--- config.mk ---
export PLATFORM = ihp-sg13g2
export DESIGN_NAME = csi2_camera
export DESIGN_NICKNAME = d
export VERILOG_FILES = /design/src/rtl/csi2_pkg.sv /design/src/rtl/csi2_lane_rx.sv /design/src/rtl/csi2_camera.sv
export SDC_FILE = /design/constraint.sdc
export NUM_CORES = 1
export LEC_CHECK = 0
export ABC_AREA = 1
export BUFFER_PORTS_ARGS = -buffer_cell sg13g2_buf_4
export CAP_MARGIN = 20
export CORE_MARGIN = 30
export CORE_UTILIZATION = 35
export CTS_CLUSTER_DIAMETER = 120
export DETAILED_ROUTE_END_ITERATION = 8
export PLACE_DENSITY = 0.51
export REMOVE_ABC_BUFFERS = 1
export SLEW_MARGIN = 20
export SYNTH_ARGS = -nofsm -noshare
export SYNTH_HDL_FRONTEND = slang
export SYNTH_SLANG_ARGS = --single-unit
--- constraint.sdc ---
create_clock -name clock_p -period 4.05 [get_ports clock_p]
set_input_delay 0.405 -clock clock_p [delete_from_list [all_inputs] [get_ports clock_p]]
set_output_delay 0.405 -clock clock_p [all_outputs]
set_load 0.02 [all_outputs]
--- src/rtl/csi2_pkg.sv ---
// csi2_pkg: shared constants and types for the CSI-2 receiver.
//   SYNC_BYTE   - HS leader byte hunted for on every lane.
//   DT_LONG_MIN - first data type that denotes a long packet.
//   state_t     - packet parser states.
package csi2_pkg;

  localparam logic [7:0] SYNC_BYTE   = 8'hB8;
  localparam logic [5:0] DT_LONG_MIN = 6'h10;

  typedef enum logic [1:0] {
    HUNT,
    HEADER,
    PAYLOAD,
    CRC
  } state_t;

endpackage

--- src/rtl/csi2_lane_rx.sv ---
// csi2_lane_rx: one D-PHY HS data lane.
//   clock_p       in  lane clock, bits taken on both edges
//   reset         in  async active-high
//   data          in  serial HS bit, LSB first
//   restart       in  pulse: realign byte counter to the sync just matched
//   restart_phase in  1 = sync ended on the negedge bit, 0 = on the posedge bit
//   match_mid     out shift window after the negedge bit equals SYNC_BYTE
//   match_new     out shift window after the posedge bit equals SYNC_BYTE
//   lane_byte     out completed lane byte
//   byte_valid    out one-cycle strobe for lane_byte
module csi2_lane_rx
  import csi2_pkg::*;
(
  input  logic       clock_p,
  input  logic       reset,
  input  logic       data,
  input  logic       restart,
  input  logic       restart_phase,
  output logic       match_mid,
  output logic       match_new,
  output logic [7:0] lane_byte,
  output logic       byte_valid
);

  logic       neg_bit;
  logic [7:0] sreg;
  logic [7:0] mid;
  logic [7:0] nxt;
  logic [1:0] cnt;
  logic       phase;

  always_ff @(negedge clock_p or posedge reset) begin
    if (reset) neg_bit <= 1'b0;
    else       neg_bit <= data;
  end

  // Two bits enter per posedge: the negedge bit first, then the posedge bit.
  // Both intermediate windows are exposed so sync can land on either edge.
  always_comb begin
    mid       = {neg_bit, sreg[7:1]};
    nxt       = {data, mid[7:1]};
    match_mid = (mid == SYNC_BYTE);
    match_new = (nxt == SYNC_BYTE);
  end

  always_ff @(posedge clock_p or posedge reset) begin
    if (reset) begin
      sreg       <= '0;
      cnt        <= '0;
      phase      <= 1'b0;
      lane_byte  <= '0;
      byte_valid <= 1'b0;
    end else begin
      sreg <= nxt;
      if (restart) begin
        cnt        <= '0;
        phase      <= restart_phase;
        byte_valid <= 1'b0;
      end else begin
        cnt        <= cnt + 2'd1;
        byte_valid <= (cnt == 2'd3);
        if (cnt == 2'd3) lane_byte <= phase ? mid : nxt;
      end
    end
  end

endmodule

--- src/rtl/csi2_camera.sv ---
// csi2_camera: MIPI CSI-2 packet receiver behind a 1/2/4-lane D-PHY.
//   clock_p           in  HS clock, data sampled on both edges
//   reset             in  async active-high, returns to sync hunt
//   data_p            in  one HS bit per lane per edge
//   virtual_channel   out DI[7:6] of last header
//   word_count        out WC of last header
//   image_data_type   out DI[5:0] of last header
//   image_data        out payload word, [0] earliest byte
//   image_data_enable out image_data valid strobe
//   interrupt         out word / short-packet / end-of-packet strobe
module csi2_camera
  import csi2_pkg::*;
#(
  parameter int unsigned NUM_LANES = 2
) (
  input  logic                 clock_p,
  input  logic                 reset,
  input  logic [NUM_LANES-1:0] data_p,
  output logic [1:0]           virtual_channel,
  output logic [15:0]          word_count,
  output logic [5:0]           image_data_type,
  output logic [7:0]           image_data [3:0],
  output logic                 image_data_enable,
  output logic                 interrupt
);

  logic [NUM_LANES-1:0] match_mid;
  logic [NUM_LANES-1:0] match_new;
  logic [NUM_LANES-1:0] byte_valid;
  logic [7:0]           lane_byte [NUM_LANES];
  logic                 restart;
  logic                 restart_phase;

  for (genvar g = 0; g < NUM_LANES; g++) begin : g_lane
    csi2_lane_rx u_lane (
      .clock_p       (clock_p),
      .reset         (reset),
      .data          (data_p[g]),
      .restart       (restart),
      .restart_phase (restart_phase),
      .match_mid     (match_mid[g]),
      .match_new     (match_new[g]),
      .lane_byte     (lane_byte[g]),
      .byte_valid    (byte_valid[g])
    );
  end

  state_t          state, n_state;
  logic [15:0]     cnt, n_cnt;
  logic [7:0]      di, n_di, wcl, n_wcl, wch, n_wch;
  logic [1:0]      wpos, n_wpos;
  logic [3:0][7:0] word_buf, n_word;
  logic            eop_pending;
  logic            emit_word, emit_eop, hdr_done;
  logic [7:0]      b;

  assign restart       = (state == HUNT) && ((&match_mid) || (&match_new));
  assign restart_phase = &match_mid;

  // All lane bytes of a byte-time arrive together; walk them lane 0 first,
  // letting the parser state advance between bytes within the same cycle.
  always_comb begin
    n_state   = state;
    n_cnt     = cnt;
    n_di      = di;
    n_wcl     = wcl;
    n_wch     = wch;
    n_wpos    = wpos;
    n_word    = word_buf;
    emit_word = 1'b0;
    emit_eop  = 1'b0;
    hdr_done  = 1'b0;
    b         = '0;
    if (restart) begin
      n_state = HEADER;
      n_cnt   = '0;
    end else if ((&byte_valid) && (state != HUNT)) begin
      for (int unsigned i = 0; i < NUM_LANES; i++) begin
        b = lane_byte[i];
        case (n_state)
          HEADER: begin
            case (n_cnt[1:0])
              2'd0: n_di  = b;
              2'd1: n_wcl = b;
              2'd2: n_wch = b;
              default: begin
                hdr_done = 1'b1;
                n_cnt    = '0;
                if (n_di[5:0] < DT_LONG_MIN) begin
                  emit_eop = 1'b1;
                  n_state  = HUNT;
                end else if ({n_wch, n_wcl} == 16'd0) begin
                  n_state = CRC;
                end else begin
                  n_state = PAYLOAD;
                  n_wpos  = '0;
                end
              end
            endcase
            if (n_state == HEADER) n_cnt = n_cnt + 16'd1;
          end
          PAYLOAD: begin
            if (n_wpos == 2'd0) n_word = '0;
            n_word[n_wpos] = b;
            if (n_wpos == 2'd3 || n_cnt == {n_wch, n_wcl} - 16'd1) emit_word = 1'b1;
            if (n_cnt == {n_wch, n_wcl} - 16'd1) begin
              n_state = CRC;
              n_cnt   = '0;
            end else begin
              n_cnt = n_cnt + 16'd1;
            end
            n_wpos = n_wpos + 2'd1;
          end
          CRC: begin
            if (n_cnt[0]) begin
              emit_eop = 1'b1;
              n_state  = HUNT;
            end else begin
              n_cnt = n_cnt + 16'd1;
            end
          end
          default: ;
        endcase
      end
    end
  end

  // A final word and end-of-packet in one byte-time (4 lanes) are split:
  // the word strobes first, the end-of-packet pulse follows a cycle later.
  always_ff @(posedge clock_p or posedge reset) begin
    if (reset) begin
      state             <= HUNT;
      cnt               <= '0;
      di                <= '0;
      wcl               <= '0;
      wch               <= '0;
      wpos              <= '0;
      word_buf          <= '0;
      eop_pending       <= 1'b0;
      virtual_channel   <= '0;
      word_count        <= '0;
      image_data_type   <= '0;
      image_data_enable <= 1'b0;
      interrupt         <= 1'b0;
      for (int unsigned k = 0; k < 4; k++) image_data[k] <= '0;
    end else begin
      state             <= n_state;
      cnt               <= n_cnt;
      di                <= n_di;
      wcl               <= n_wcl;
      wch               <= n_wch;
      wpos              <= n_wpos;
      word_buf          <= n_word;
      eop_pending       <= emit_word & emit_eop;
      image_data_enable <= emit_word;
      interrupt         <= emit_word | emit_eop | eop_pending;
      if (hdr_done) begin
        virtual_channel <= n_di[7:6];
        image_data_type <= n_di[5:0];
        word_count      <= {n_wch, n_wcl};
      end
      if (emit_word) begin
        for (int unsigned k = 0; k < 4; k++) image_data[k] <= n_word[k];
      end
    end
  end

endmodule

* After elaboration in Yosys (flattened, before gate mapping)
Index checks and enable logic that the tools add are counted.
** Storage, ports and cells
- Flip-flop bits (word level) :: 176
- Word-level logic and storage cells :: 219
** Operators by class
- Multiplexer cells :: 122
- Equality and inequality tests :: 22
- Magnitude comparators :: 6
- Reduce and logical (&&, ||, !) cells :: 24
- Add/sub/neg operators :: 10
- Bitwise logic cells :: 4
** Operator list (number)
- 32-bit two-way mux :: 12
- 16-bit two-way mux :: 18
- 8-bit two-way mux :: 28
- 16-bit case mux with 3 select lines :: 2
- 16-bit by 1-bit adder with 16-bit output, second input constant :: 4
- 32-bit bitwise mux :: 2
- 2-bit two-way mux :: 28
- 8-bit demux with 2-bit select :: 2
- 16-bit == test :: 2
- 8-bit == test, second input constant :: 4
- 16-bit logical NOT :: 2
- 16-bit by 1-bit subtractor with 16-bit output, second input constant :: 2
- 1-bit two-way mux :: 24
- 2-bit == test, second input constant :: 10
- 2-bit by 1-bit == test with 1-bit output, second input constant :: 6
- 6-bit by 5-bit < comparator with 1-bit output, second input constant :: 2
- 2-bit case mux with 3 select lines :: 2
- 2-bit AND reduction :: 6
- 2-bit logical NOT :: 5
- 2-bit by 1-bit adder with 2-bit output, second input constant :: 4
- 2-bit case mux with 2 select lines :: 2
- 2-bit by 3-bit < comparator with 1-bit output, second input constant :: 2
- 3-bit OR reduction :: 2
- 2-bit by 1-bit greater-or-equal comparator with 1-bit output, second input constant :: 2
- other kinds (7) :: 15

* Logic depth before layout (Yosys ltp)
Gate-level depths: netlist of the first run.
- Depth in word-level cells :: 23
- Depth in mapped cells :: 38
- Depth with buffers taken out :: 37

* By module
Synthesis of the first run repeated with hierarchy kept, for this count alone.
** Second synthesis, totals
- Cell total of the unflattened synthesis :: 1208
- Area total of the unflattened synthesis :: 17417.4 µm²
** By module, submodules not included
- csi2_camera :: area each 14365.6 µm², cells each 1028, times used 1
- csi2_lane_rx :: area each 1525.9 µm², cells each 90, times used 2

==> run_results.csv, run 1 <==
group,metric,value,unit
power,p_total,5.03,mW
global_routing,grt_pass1_wl,61100,µm
floorplanning,io_pins,62,
logic_synthesis,synth_cell_types,29,
timing,period_needed,3.70,ns
floorplanning,core,48700,µm²
global_routing,antenna_found_initial,0,
route,vias_per_cell,6.18,
clocking,clock-sinks,173,
timing,worst_slew_pin_slew,0.406,ns
timing,fmax,0.270,GHz
clocking,cts_buffer_depth,3,
route,routed_wirelength,40600,µm
clocking,cts_root_buf,"buf_8",
worst_setup_path,slowest_delay,0.25,ns
global_routing,grt.total_usage,6.59,%
timing,finalSetupViolations,0,
route,drc,0,
cells_and_area,syn2layout_area_growth,16.8,%
worst_setup_path,worstSetupPathType,"flop to flop",
power,power.density,248,nW/µm²
clocking,insertion_delay,0.40,ns
clocking,numCtsBuffers,49,
place,gp_congestion,0.478,
logic_synthesis,avgSynthCellArea,14.5,µm²
global_routing,grt_pass1_vias,8764,
global_routing,grt_overflow_total,0,
logic_synthesis,synth_area,17400,µm²
worst_setup_path,start_kind,"flop",
timing,rsz0062_at_grt,"false",
logic_synthesis,ys_warn_count,1,
cells_and_area,drive_gt1_share,11.4,%
logic_synthesis,yosysTopAreaCell,"dfrbpq_1",
logic_synthesis,synth_top_area_share,48.8,%
worst_setup_path,cpMostUsedCell,"nand2_2",
worst_setup_path,worstPathArrival,3.95,ns
worst_setup_path,crit_slowest_cell,"dfrbpq_1",
hold_path,hold_class,"primary input to flop",
worst_setup_path,end_kind,"flop",
place,hpwl,31700,µm
floorplanning,die-area,80000,µm²
clocking,cts_tree,"done",
timing,drv_fanout,1,
place,dp.cells,1321,
power,p_leak,1880,nW
power,vdd_drop_max,18.7,mV
global_routing,grt_max_degree,17,
route,ant_nets,0,
timing,finalMaxSlewViolations,0,
cells_and_area,nets,1384,
clocking,clkSlewWorstSetupHoldPaths,0.03,ns
logic_synthesis,post-synth-top-count-cell,"dfrbpq_1",
floorplanning,taps,0,
logic_synthesis,synth_area_leaders,"dfrbpq_1, o21ai_1, nand2_1, a21oi_1, nor2_1",
timing,hold-worst-slack,0.117,ns
status,status,"finished, violations left",
timing,finalCritPeriodShare,91.4,%
floorplanning,rows,58,
timing,relSlewSlack,83.8,%
logic_synthesis,ys_ff_latch,173,
logic_synthesis,netlist_instances,1201,
route,wl_per_cell,29.2,µm
job,maxCapViolCount,0,
route,first_pass_iters,4,
clocking,htreeDepth,5,
route,drtIter0Drc,456,
floorplanning,dieHeight,283,µm
worst_setup_path,critPathRequiredTime,4.30,ns
logic_synthesis,ys_seq_area_share,48.8,%
worst_setup_path,crit_path_max_fanout,6,
place,io_buffers,61,
timing,hold_viol_final,0,
logic_synthesis,ys_top_cells_by_count,"dfrbpq_1, o21ai_1, nand2_1",
cells_and_area,fin_util,41.7,%
cells_and_area,antenna_cells,0,
route,vias,8599,
floorplanning,die_x,283,µm
status,violations,"max-fanout violations",
logic_synthesis,ys.flop_type,"dfrbpq_1",
cells_and_area,final_cells,1391,
floorplanning,start_util,35.7,%
timing,skew,0.0314,ns
==> worst max-delay path, delay by kind of cell (launching register included) <==
kind                   cells  cell delay, ns
AND/OR/NAND/NOR           30            2.86
buffers and inverters      4            0.49
flip-flops                 1            0.25
==> state kept, by name, summed over array words and instances (netlist names), 4 cells and up <==
signal and flops:
image_data_type 6, wcl 8, g_lane.u_lane.cnt 4, di 8
image_data 32, word_buf 32, g_lane.u_lane.sreg 14, g_lane.u_lane.lane_byte 16
wch 8, cnt 16, word_count 16
==> per-stage QoR <==
stage,setup WS [ns],TNS (ns),cell area (µm²)
2_1_floorplan,-1.53,-3.06,16800
4_1_cts,0.0958,0,20200
5_1_grt,0.00266,0,20300
3_3_place_gp,0.168,0,18600
3_5_place_dp,0.110,0,18600
6_report,0.348,0,20300
==> cell usage in the layout (no fill, tap or decap), types with 3 or more instances in the layout <==
cell / n
dfrbpq_1: 173
o21ai_1: 167
inv_1: 166
nand2_1: 157
a21oi_1: 120
nor2_1: 118
buf_1: 113
buf_4: 62
nand3_1: 61
buf_8: 38
xnor2_1: 37
a22oi_1: 29
nand2b_1: 19
nand2_2: 16
a221oi_1: 16
buf_16: 16
nor3_1: 14
mux2_1: 13
nand4_1: 10
buf_2: 9
nor2_2: 6
nor3_2: 6
nor4_1: 6
nor2b_1: 5
inv_4: 3
a21o_1: 3
==> area by class of cell <==
class,instances,area [µm²]
multi-input cells,809,7460
repair buffers,189,1920
clock buffers,49,1500
inverters,156,869
flip-flops and latches,173,8480
clock inverters,15,81.6
fillers,3084,28400
==> report_power, final <==
group | internal [mW] | switching [mW]
sequential | 2.53 | 0.0573
clock | 1.18 | 0.582
combinational | 0.214 | 0.463
==> kinds of logic after synthesis <==
family,count (synthesis),synth area share [%]
multiplexers,13,1.36
AND/OR/NAND/NOR,422,19.8
AO/OA/AOI/OAI,335,18.3
buffers and inverters,219,8.46
XOR/XNOR,39,3.26
flip-flops,173,48.8
==> per-layer routing <==
layer | part of all wire (%) | global-route usage [%] | wire, µm
Metal4 | 2.5 | 0.117 | 1030
Metal5 | 0.074 | 0 | 30
Metal3 | 46 | 10.9 | 18500
Metal2 | 52 | 15.8 | 21100
==> path summary, 6_finish.rpt <==
| check | start | to | slack, ns | cells after the start |
|---|---|---|---|---|
| min | data_p[0] | g_lane[0].u_lane.sreg[7] | 0.12 | 1 |
| max reg2reg | wcl[1] | cnt[15] | 0.35 | 34 |
| min in group asynchronous | reset | g_lane[0].u_lane.sreg[5] | 0.41 | 2 |
| max | wcl[1] | cnt[15] | 0.35 | 34 |
| max in group asynchronous | reset | g_lane[0].u_lane.neg_bit | 1.61 | 2 |
| min reg2reg | g_lane[0].u_lane.sreg[5] | g_lane[0].u_lane.sreg[3] | 0.22 | 0 |
==> repair_timing <==
item                                    in CTS  in global routing
resized for setup                            0                  7
endpoints found under the setup margin       0                 48
setup buffers                                0                  7
hold buffers                                 0                  0
Note: power is estimated with default switching activity, not from simulation.
==> run 2: changes to the inputs <==
--- a/config.mk
+++ b/config.mk
@@ -17,4 +17,5 @@
 export SLEW_MARGIN = 20
 export SYNTH_ARGS = -nofsm -noshare
 export SYNTH_HDL_FRONTEND = slang
+export SYNTH_HIERARCHICAL = 1
 export SYNTH_SLANG_ARGS = --single-unit
==> run 2 against run 1 <==
Utilization about the same. Synthesized cell count increased by 0.58%. Via count increased by 2.7%. Flip-flop and latch count up 1. Clock skew decreased by 0.013 ns. Global-route usage rose by 0.073 points. Sequential power increased by 22%. Register-to-register slack lost 0.03 ns. The run still ends with max-fanout violations unresolved. Largest power group unchanged. Die area up 0.17%. Sequential share of layout area grew 0.17 points. Setup slack got worse by 0.034 ns. Critical path type unchanged.
==> run_results.csv, run 2 <==
group,metric,value,unit
status,status,"finished, violations left",
status,violations,"max-fanout violations",
cells_and_area,antenna_cells,0,
floorplanning,io_pins,62,
place,dp.cells,1322,
cells_and_area,final_cell_mix,"nand2_1, dfrbpq_1, inv_1",
cells_and_area,final_cells,1400,
clocking,clock-sinks,174,
cells_and_area,drive_gt1_share,11.4,%
worst_setup_path,cp-endpoint,"image_data[16]",
timing,hold_viol_final,0,
timing,finalCritPeriodShare,92.3,%
cells_and_area,nets,1392,
power,p_int,5.07,mW
logic_synthesis,avgSynthCellArea,14.4,µm²
place,place_area,18600,µm²
clocking,cts_tree,"done",
logic_synthesis,post-synth-top-count-cell,"nand2_1",
logic_synthesis,netlist_instances,1208,
logic_synthesis,synth_area_leaders,"dfrbpq_1, nand2_1, o21ai_1, a21oi_1, nor2_1",
clocking,ctsHoldBuffers,0,
floorplanning,dieHeight,283,µm
place,io_buffers,61,
global_routing,grt.total_usage,6.66,%
cells_and_area,final_area,20300,µm²
place,gp_congestion,0.492,
route,wl_metal3,18300,µm
floorplanning,start_util,35.7,%
global_routing,grt_max_degree,17,
worst_setup_path,slowest_delay,0.23,ns
worst_setup_path,cpMostUsedCell,"nand2_2",
worst_setup_path,r2r-start,"wcl[1]",
route,ant_nets,0,
power,power_frac_comb,33.7,%
cells_and_area,final_common_cell,"nand2_1",
worst_setup_path,worstSetupPathType,"flop to flop",
clocking,cts_root_buf,"buf_8",
route,wl_metal4,1080,µm
global_routing,grt_pass1_vias,8972,
floorplanning,core,48800,µm²
floorplanning,taps,0,
route,vias,8827,
power,switching_share,31.9,%
worst_setup_path,critPathRequiredTime,4.29,ns
worst_setup_path,cp-startpoint,"wcl[1]",
clocking,numCtsBuffers,49,
timing,relSlewSlack,78.7,%
worst_setup_path,worstPathArrival,3.98,ns
timing,period_needed,3.74,ns
cells_and_area,fin_util,41.7,%
power,p_total,7.45,mW
power,seq_power_share,42.3,%
logic_synthesis,ys_seq_area_share,48.9,%
worst_setup_path,crit_slowest_cell,"dfrbpq_1",
route,drtIter0Drc,525,
timing,hold-worst-slack,0.130,ns
logic_synthesis,synth_cell_types,32,
route,drt-metal2-wl,21500,µm
cells_and_area,reg_top3,"image_data x32, word_buf x32",
job,maxCapViolCount,0,
floorplanning,die-area,80100,µm²
floorplanning,rows,58,
timing,fmax,0.268,GHz
logic_synthesis,synth_area,17400,µm²
clocking,cts_buffer_depth,3,
clocking,insertion_delay,0.39,ns
clocking,clkSlewWorstSetupHoldPaths,0.03,ns
timing,finalSetupViolations,0,
place,hpwl,31500,µm
cells_and_area,syn2layout_area_growth,16.8,%
power,p_switching,2.38,mW
logic_synthesis,yosysTopAreaCell,"dfrbpq_1",
timing,worst_slew_pin_slew,0.533,ns
timing,drv_fanout,1,
worst_setup_path,crit_path_max_fanout,8,
power,clockPowerShare,23.9,%
global_routing,grt_pass1_wl,62100,µm
worst_setup_path,r2r_cells,32,
worst_setup_path,start_kind,"flop",
global_routing,antenna_found_initial,0,
global_routing,grt_overflow_total,0,
power,p_leak,1880,nW
worst_setup_path,rrSetupSlack,0.31,ns
route,wl_per_cell,29.2,µm
route,vias_per_cell,6.31,
timing,skew,0.0186,ns
route,routed_wirelength,40800,µm
power,vdd_drop_max,13.8,mV
clocking,htreeDepth,5,
logic_synthesis,ys_warn_count,5,
logic_synthesis,ys_ff_latch,174,
route,first_pass_iters,4,
worst_setup_path,end_kind,"flop",
logic_synthesis,ys.flop_type,"dfrbpq_1",
logic_synthesis,ys_top_cells_by_count,"nand2_1, dfrbpq_1, o21ai_1",
route,drc,0,
logic_synthesis,synth_top_area_share,48.9,%
timing,finalMaxSlewViolations,0,
floorplanning,die_x,283,µm
power,power.density,366,nW/µm²
hold_path,hold_class,"primary input to flop",
worst_setup_path,worstReg2RegEnd,"image_data[16]",
## run 2: cell types whose count changed after synthesis, sizes merged, moves of 9 or more
cell | before | now
nor2 | 124 | 133
a21oi | 120 | 106
nand2b | 19 | 6
a221oi | 16 | 25
o21ai | 167 | 145
inv | 157 | 144
nand2 | 173 | 239
## run 2: power groups by stage
stage / logic [mW] / registers [mW] / clock network, mW
floorplan: 1.66 / 3.17 / 0.00368
global placement: 2.42 / 3.18 / 0.00368
detailed placement: 2.43 / 3.17 / 0.00368
CTS: 2.45 / 3.16 / 1.81
global route: 2.79 / 3.19 / 1.89
finish: 2.51 / 3.15 / 1.78
## run 2: cell families after synthesis
logic type / Yosys count / synth area share, %
AND/OR/NAND/NOR: 482 / 22.1
AO/OA/AOI/OAI: 302 / 16.9
buffers and inverters: 198 / 7.47
flip-flops: 174 / 48.9
XOR/XNOR: 36 / 3.00
multiplexers: 16 / 1.67
## run 2: metrics by stage
step / setup TNS, ns / worst slack, ns
after floorplan: -4.58 / -0.219
after global placement: 0 / 0.146
after detailed placement: 0 / 0.118
after CTS: 0 / 0.0914
after global routing: -0.167 / -0.0355
final: 0 / 0.314
## run 2: critical path, delay by kind of cell, from the launching register on
kind | cells | cell delay, ns
flops | 1 | 0.23
simple gates | 22 | 2.25
compound gates | 3 | 0.36
buf+inv | 7 | 0.75
## run 2: cell type report
| type | count | area (µm²) |
|---|---|---|
| clock buffer | 49 | 1500 |
| timing repair buffer | 183 | 1830 |
| inverter | 142 | 793 |
| clock inverter | 16 | 87.1 |
| fill | 3105 | 28500 |
| multi-input combinational | 836 | 7610 |
| sequential | 174 | 8520 |
## run 2: worst min path at each step
stage | from | to | depth (start not counted)
6_report | data_p[0] | g_lane[0].u_lane/sreg[7] | 1
3_5_place_dp | g_lane[0].u_lane/sreg[3] | g_lane[0].u_lane/sreg[1] | 0
5_1_grt | data_p[0] | g_lane[0].u_lane/sreg[7] | 1
4_1_cts | data_p[0] | g_lane[0].u_lane/sreg[7] | 1
2_1_floorplan | g_lane[0].u_lane/sreg[5] | g_lane[0].u_lane/sreg[3] | 0
3_3_place_gp | g_lane[0].u_lane/sreg[3] | g_lane[0].u_lane/sreg[1] | 0
## run 2: timing repair
item | 4_1_cts | 5_1_grt
endpoints found under the setup margin | 0 | 47
setup buffers | 0 | 15
resized for setup | 0 | 8
## run 2: layer usage
metal | vias to the layer above | part of all wire (%) | global-route usage, %
Metal1 | 4516 | - | -
Metal2 | 4131 | 53 | 16.3
Metal3 | 178 | 45 | 10.8
Metal4 | 2 | 2.6 | 0.122
Metal5 | - | 0.015 | 0
==> run 3: changes to the inputs <==
==> constraint.sdc (replaced) <==
create_clock -name clock_p -period 4.45 [get_ports clock_p]
set_input_delay 0.445 -clock clock_p [delete_from_list [all_inputs] [get_ports clock_p]]
set_output_delay 0.445 -clock clock_p [all_outputs]
set_load 0.02 [all_outputs]
==> run 3 against run 2 <==
The run still ends with max-fanout violations unresolved. Fmax is 8.0% lower. Flip-flop and latch count stayed put. Routed wire length is 0.40% higher. Critical path depth is 3 higher. First-iteration DRC count is 3.8% lower. Register-to-register slack better by 0.07 ns. Sequential share of layout area is 0.33 points higher. Final cell count is 1.1% lower. Non-clock buffer count is 16 lower. Total power is 9.0% lower. Clock skew is 0.0015 ns lower. Utilization is 0.33 points lower. Largest power group unchanged.
==> run_results.csv, run 3 (synthesis results as in run 2) <==
group,metric,value,unit
hold_path,whs_endpoint,"g_lane[1].u_lane/sreg[7]",
floorplanning,start_util,35.7,%
worst_setup_path,crit_path_max_fanout,8,
worst_setup_path,critPathRequiredTime,4.70,ns
power,p_int,4.58,mW
cells_and_area,final_area,20200,µm²
route,drtIter0Drc,505,
hold_path,worstHoldStart,"data_p[1]",
timing,relSlewSlack,69.1,%
floorplanning,die_x,283,µm
timing,setup_ws,0.388,ns
cells_and_area,syn2layout_area_growth,15.9,%
route,routed_wirelength,41000,µm
place,hpwl,31600,µm
status,status,"finished, violations left",
clocking,htreeDepth,5,
floorplanning,io_pins,62,
clocking,clock-sinks,174,
place,io_buffers,61,
power,p_leak,1890,nW
worst_setup_path,end_kind,"flop",
power,p_switching,2.20,mW
clocking,insertion_delay,0.39,ns
floorplanning,die-area,80100,µm²
cells_and_area,drive_gt1_share,10.8,%
worst_setup_path,worstPathArrival,4.31,ns
global_routing,grt.total_usage,6.66,%
global_routing,grt_overflow_total,0,
cells_and_area,final_common_cell,"nand2_1",
power,vdd_drop_max,11.7,mV
timing,finalSetupViolations,0,
worst_setup_path,cp-startpoint,"state[0]",
place,pre_cts_slack,0.222,ns
cells_and_area,reg_top3,"image_data x32, word_buf x32",
route,vias,8776,
timing,finalCritPeriodShare,91.3,%
route,drc,0,
worst_setup_path,r2r_cells,35,
worst_setup_path,cpMostUsedCell,"nand2_1",
floorplanning,core,48800,µm²
place,gp_congestion,0.491,
clocking,numCtsBuffers,49,
timing,hold_viol_final,0,
clocking,ctsHoldBuffers,0,
power,power_frac_comb,33.8,%
timing,fmax,0.246,GHz
global_routing,grt_pass1_wl,61700,µm
worst_setup_path,slowest_delay,0.21,ns
route,vias_per_cell,6.34,
timing,hold-worst-slack,0.168,ns
clocking,cts_tree,"done",
cells_and_area,nets,1376,
floorplanning,taps,0,
cells_and_area,antenna_cells,0,
power,switching_share,32.4,%
worst_setup_path,r2r-start,"state[0]",
power,seq_power_share,42.4,%
worst_setup_path,rrSetupSlack,0.39,ns
cells_and_area,fin_util,41.3,%
job,maxCapViolCount,0,
floorplanning,dieHeight,283,µm
worst_setup_path,worstSetupPathType,"flop to flop",
worst_setup_path,start_kind,"flop",
timing,worst_slew_pin_slew,0.774,ns
clocking,clkSlewWorstSetupHoldPaths,0.03,ns
cells_and_area,final_cell_mix,"nand2_1, dfrbpq_1, inv_1",
timing,drv_fanout,1,
timing,skew,0.0171,ns
hold_path,hold_class,"primary input to flop",
power,power.density,336,nW/µm²
global_routing,antenna_found_initial,0,
clocking,cts_root_buf,"buf_8",
worst_setup_path,crit_slowest_cell,"dfrbpq_1",
route,wl_per_cell,29.6,µm
route,ant_nets,0,
power,p_total,6.78,mW
timing,period_needed,4.06,ns
hold_path,hold_depth,1,
route,first_pass_iters,5,
place,place_area,18500,µm²
global_routing,grt_pass1_vias,8926,
timing,finalMaxSlewViolations,0,
clocking,cts_buffer_depth,3,
status,violations,"max-fanout violations",
global_routing,grt_max_degree,17,
worst_setup_path,worstReg2RegEnd,"image_data[31]",
power,clockPowerShare,23.8,%
floorplanning,rows,58,
-- run 3: cell types whose count changed in the layout (fill, tap and decap cells not counted), sizes merged --
| cell | before | now |
|---|---|---|
| buf | 232 | 216 |
-- run 3: through the flow --
stage,cells,TNS [ns]
global placement,1316,0
detailed placement,1316,0
floorplan,1154,0
CTS,1379,0
global route,1384,-0.00163
finish,1384,0
-- run 3: repair_timing --
| item | in CTS | in global routing |
|---|---|---|
| setup buffers | 0 | 5 |
| endpoints found under the setup margin | 0 | 41 |
| gates resized for setup | 0 | 5 |
-- run 3: final cells by class --
class / count / area [µm²]
fill: 3082 / 28600
sequential: 174 / 8520
multi-input combinational: 836 / 7600
timing repair buffer: 167 / 1670
clock buffer: 49 / 1500
inverter: 142 / 793
clock inverter: 16 / 87.1
-- run 3: critical path, delay by kind of cell (launching register included) --
kind            cells  cell delay [ns]
flops               1             0.21
xor+xnor            1             0.15
simple gates       23             2.55
compound gates      3             0.23
buf+inv             8             0.81
-- run 3: power groups by stage --
stage | registers (mW) | logic [mW] | clock network (mW)
2_1_floorplan | 2.89 | 1.51 | 0.00335
3_3_place_gp | 2.89 | 2.24 | 0.00335
3_5_place_dp | 2.89 | 2.24 | 0.00335
4_1_cts | 2.88 | 2.25 | 1.63
5_1_grt | 2.91 | 2.52 | 1.70
6_report | 2.87 | 2.30 | 1.61
-- run 3: how the worst max path moves through the flow --
| stage | end | slack [ns] | cells past startpoint |
|---|---|---|---|
| floorplan | image_data_type[0] | 0.18 | 5 |
| global placement | image_data[4] | 0.25 | 33 |
| detailed placement | image_data[0] | 0.22 | 33 |
| CTS | image_data[0] | 0.20 | 33 |
| global route | image_data[31] | -0.002 | 35 |
| finish | image_data[31] | 0.39 | 35 |
-- run 3: metal layers --
layer / vias to the layer above / track usage [%] / wire, µm / part of all wire, %
Metal1: 4471 / - / - / -
Metal2: 4060 / 15.9 / 20600 / 50
Metal3: 235 / 11.1 / 18700 / 46
Metal4: 10 / 0.175 / 1660 / 4.0
Metal5: - / 0 / 84 / 0.20
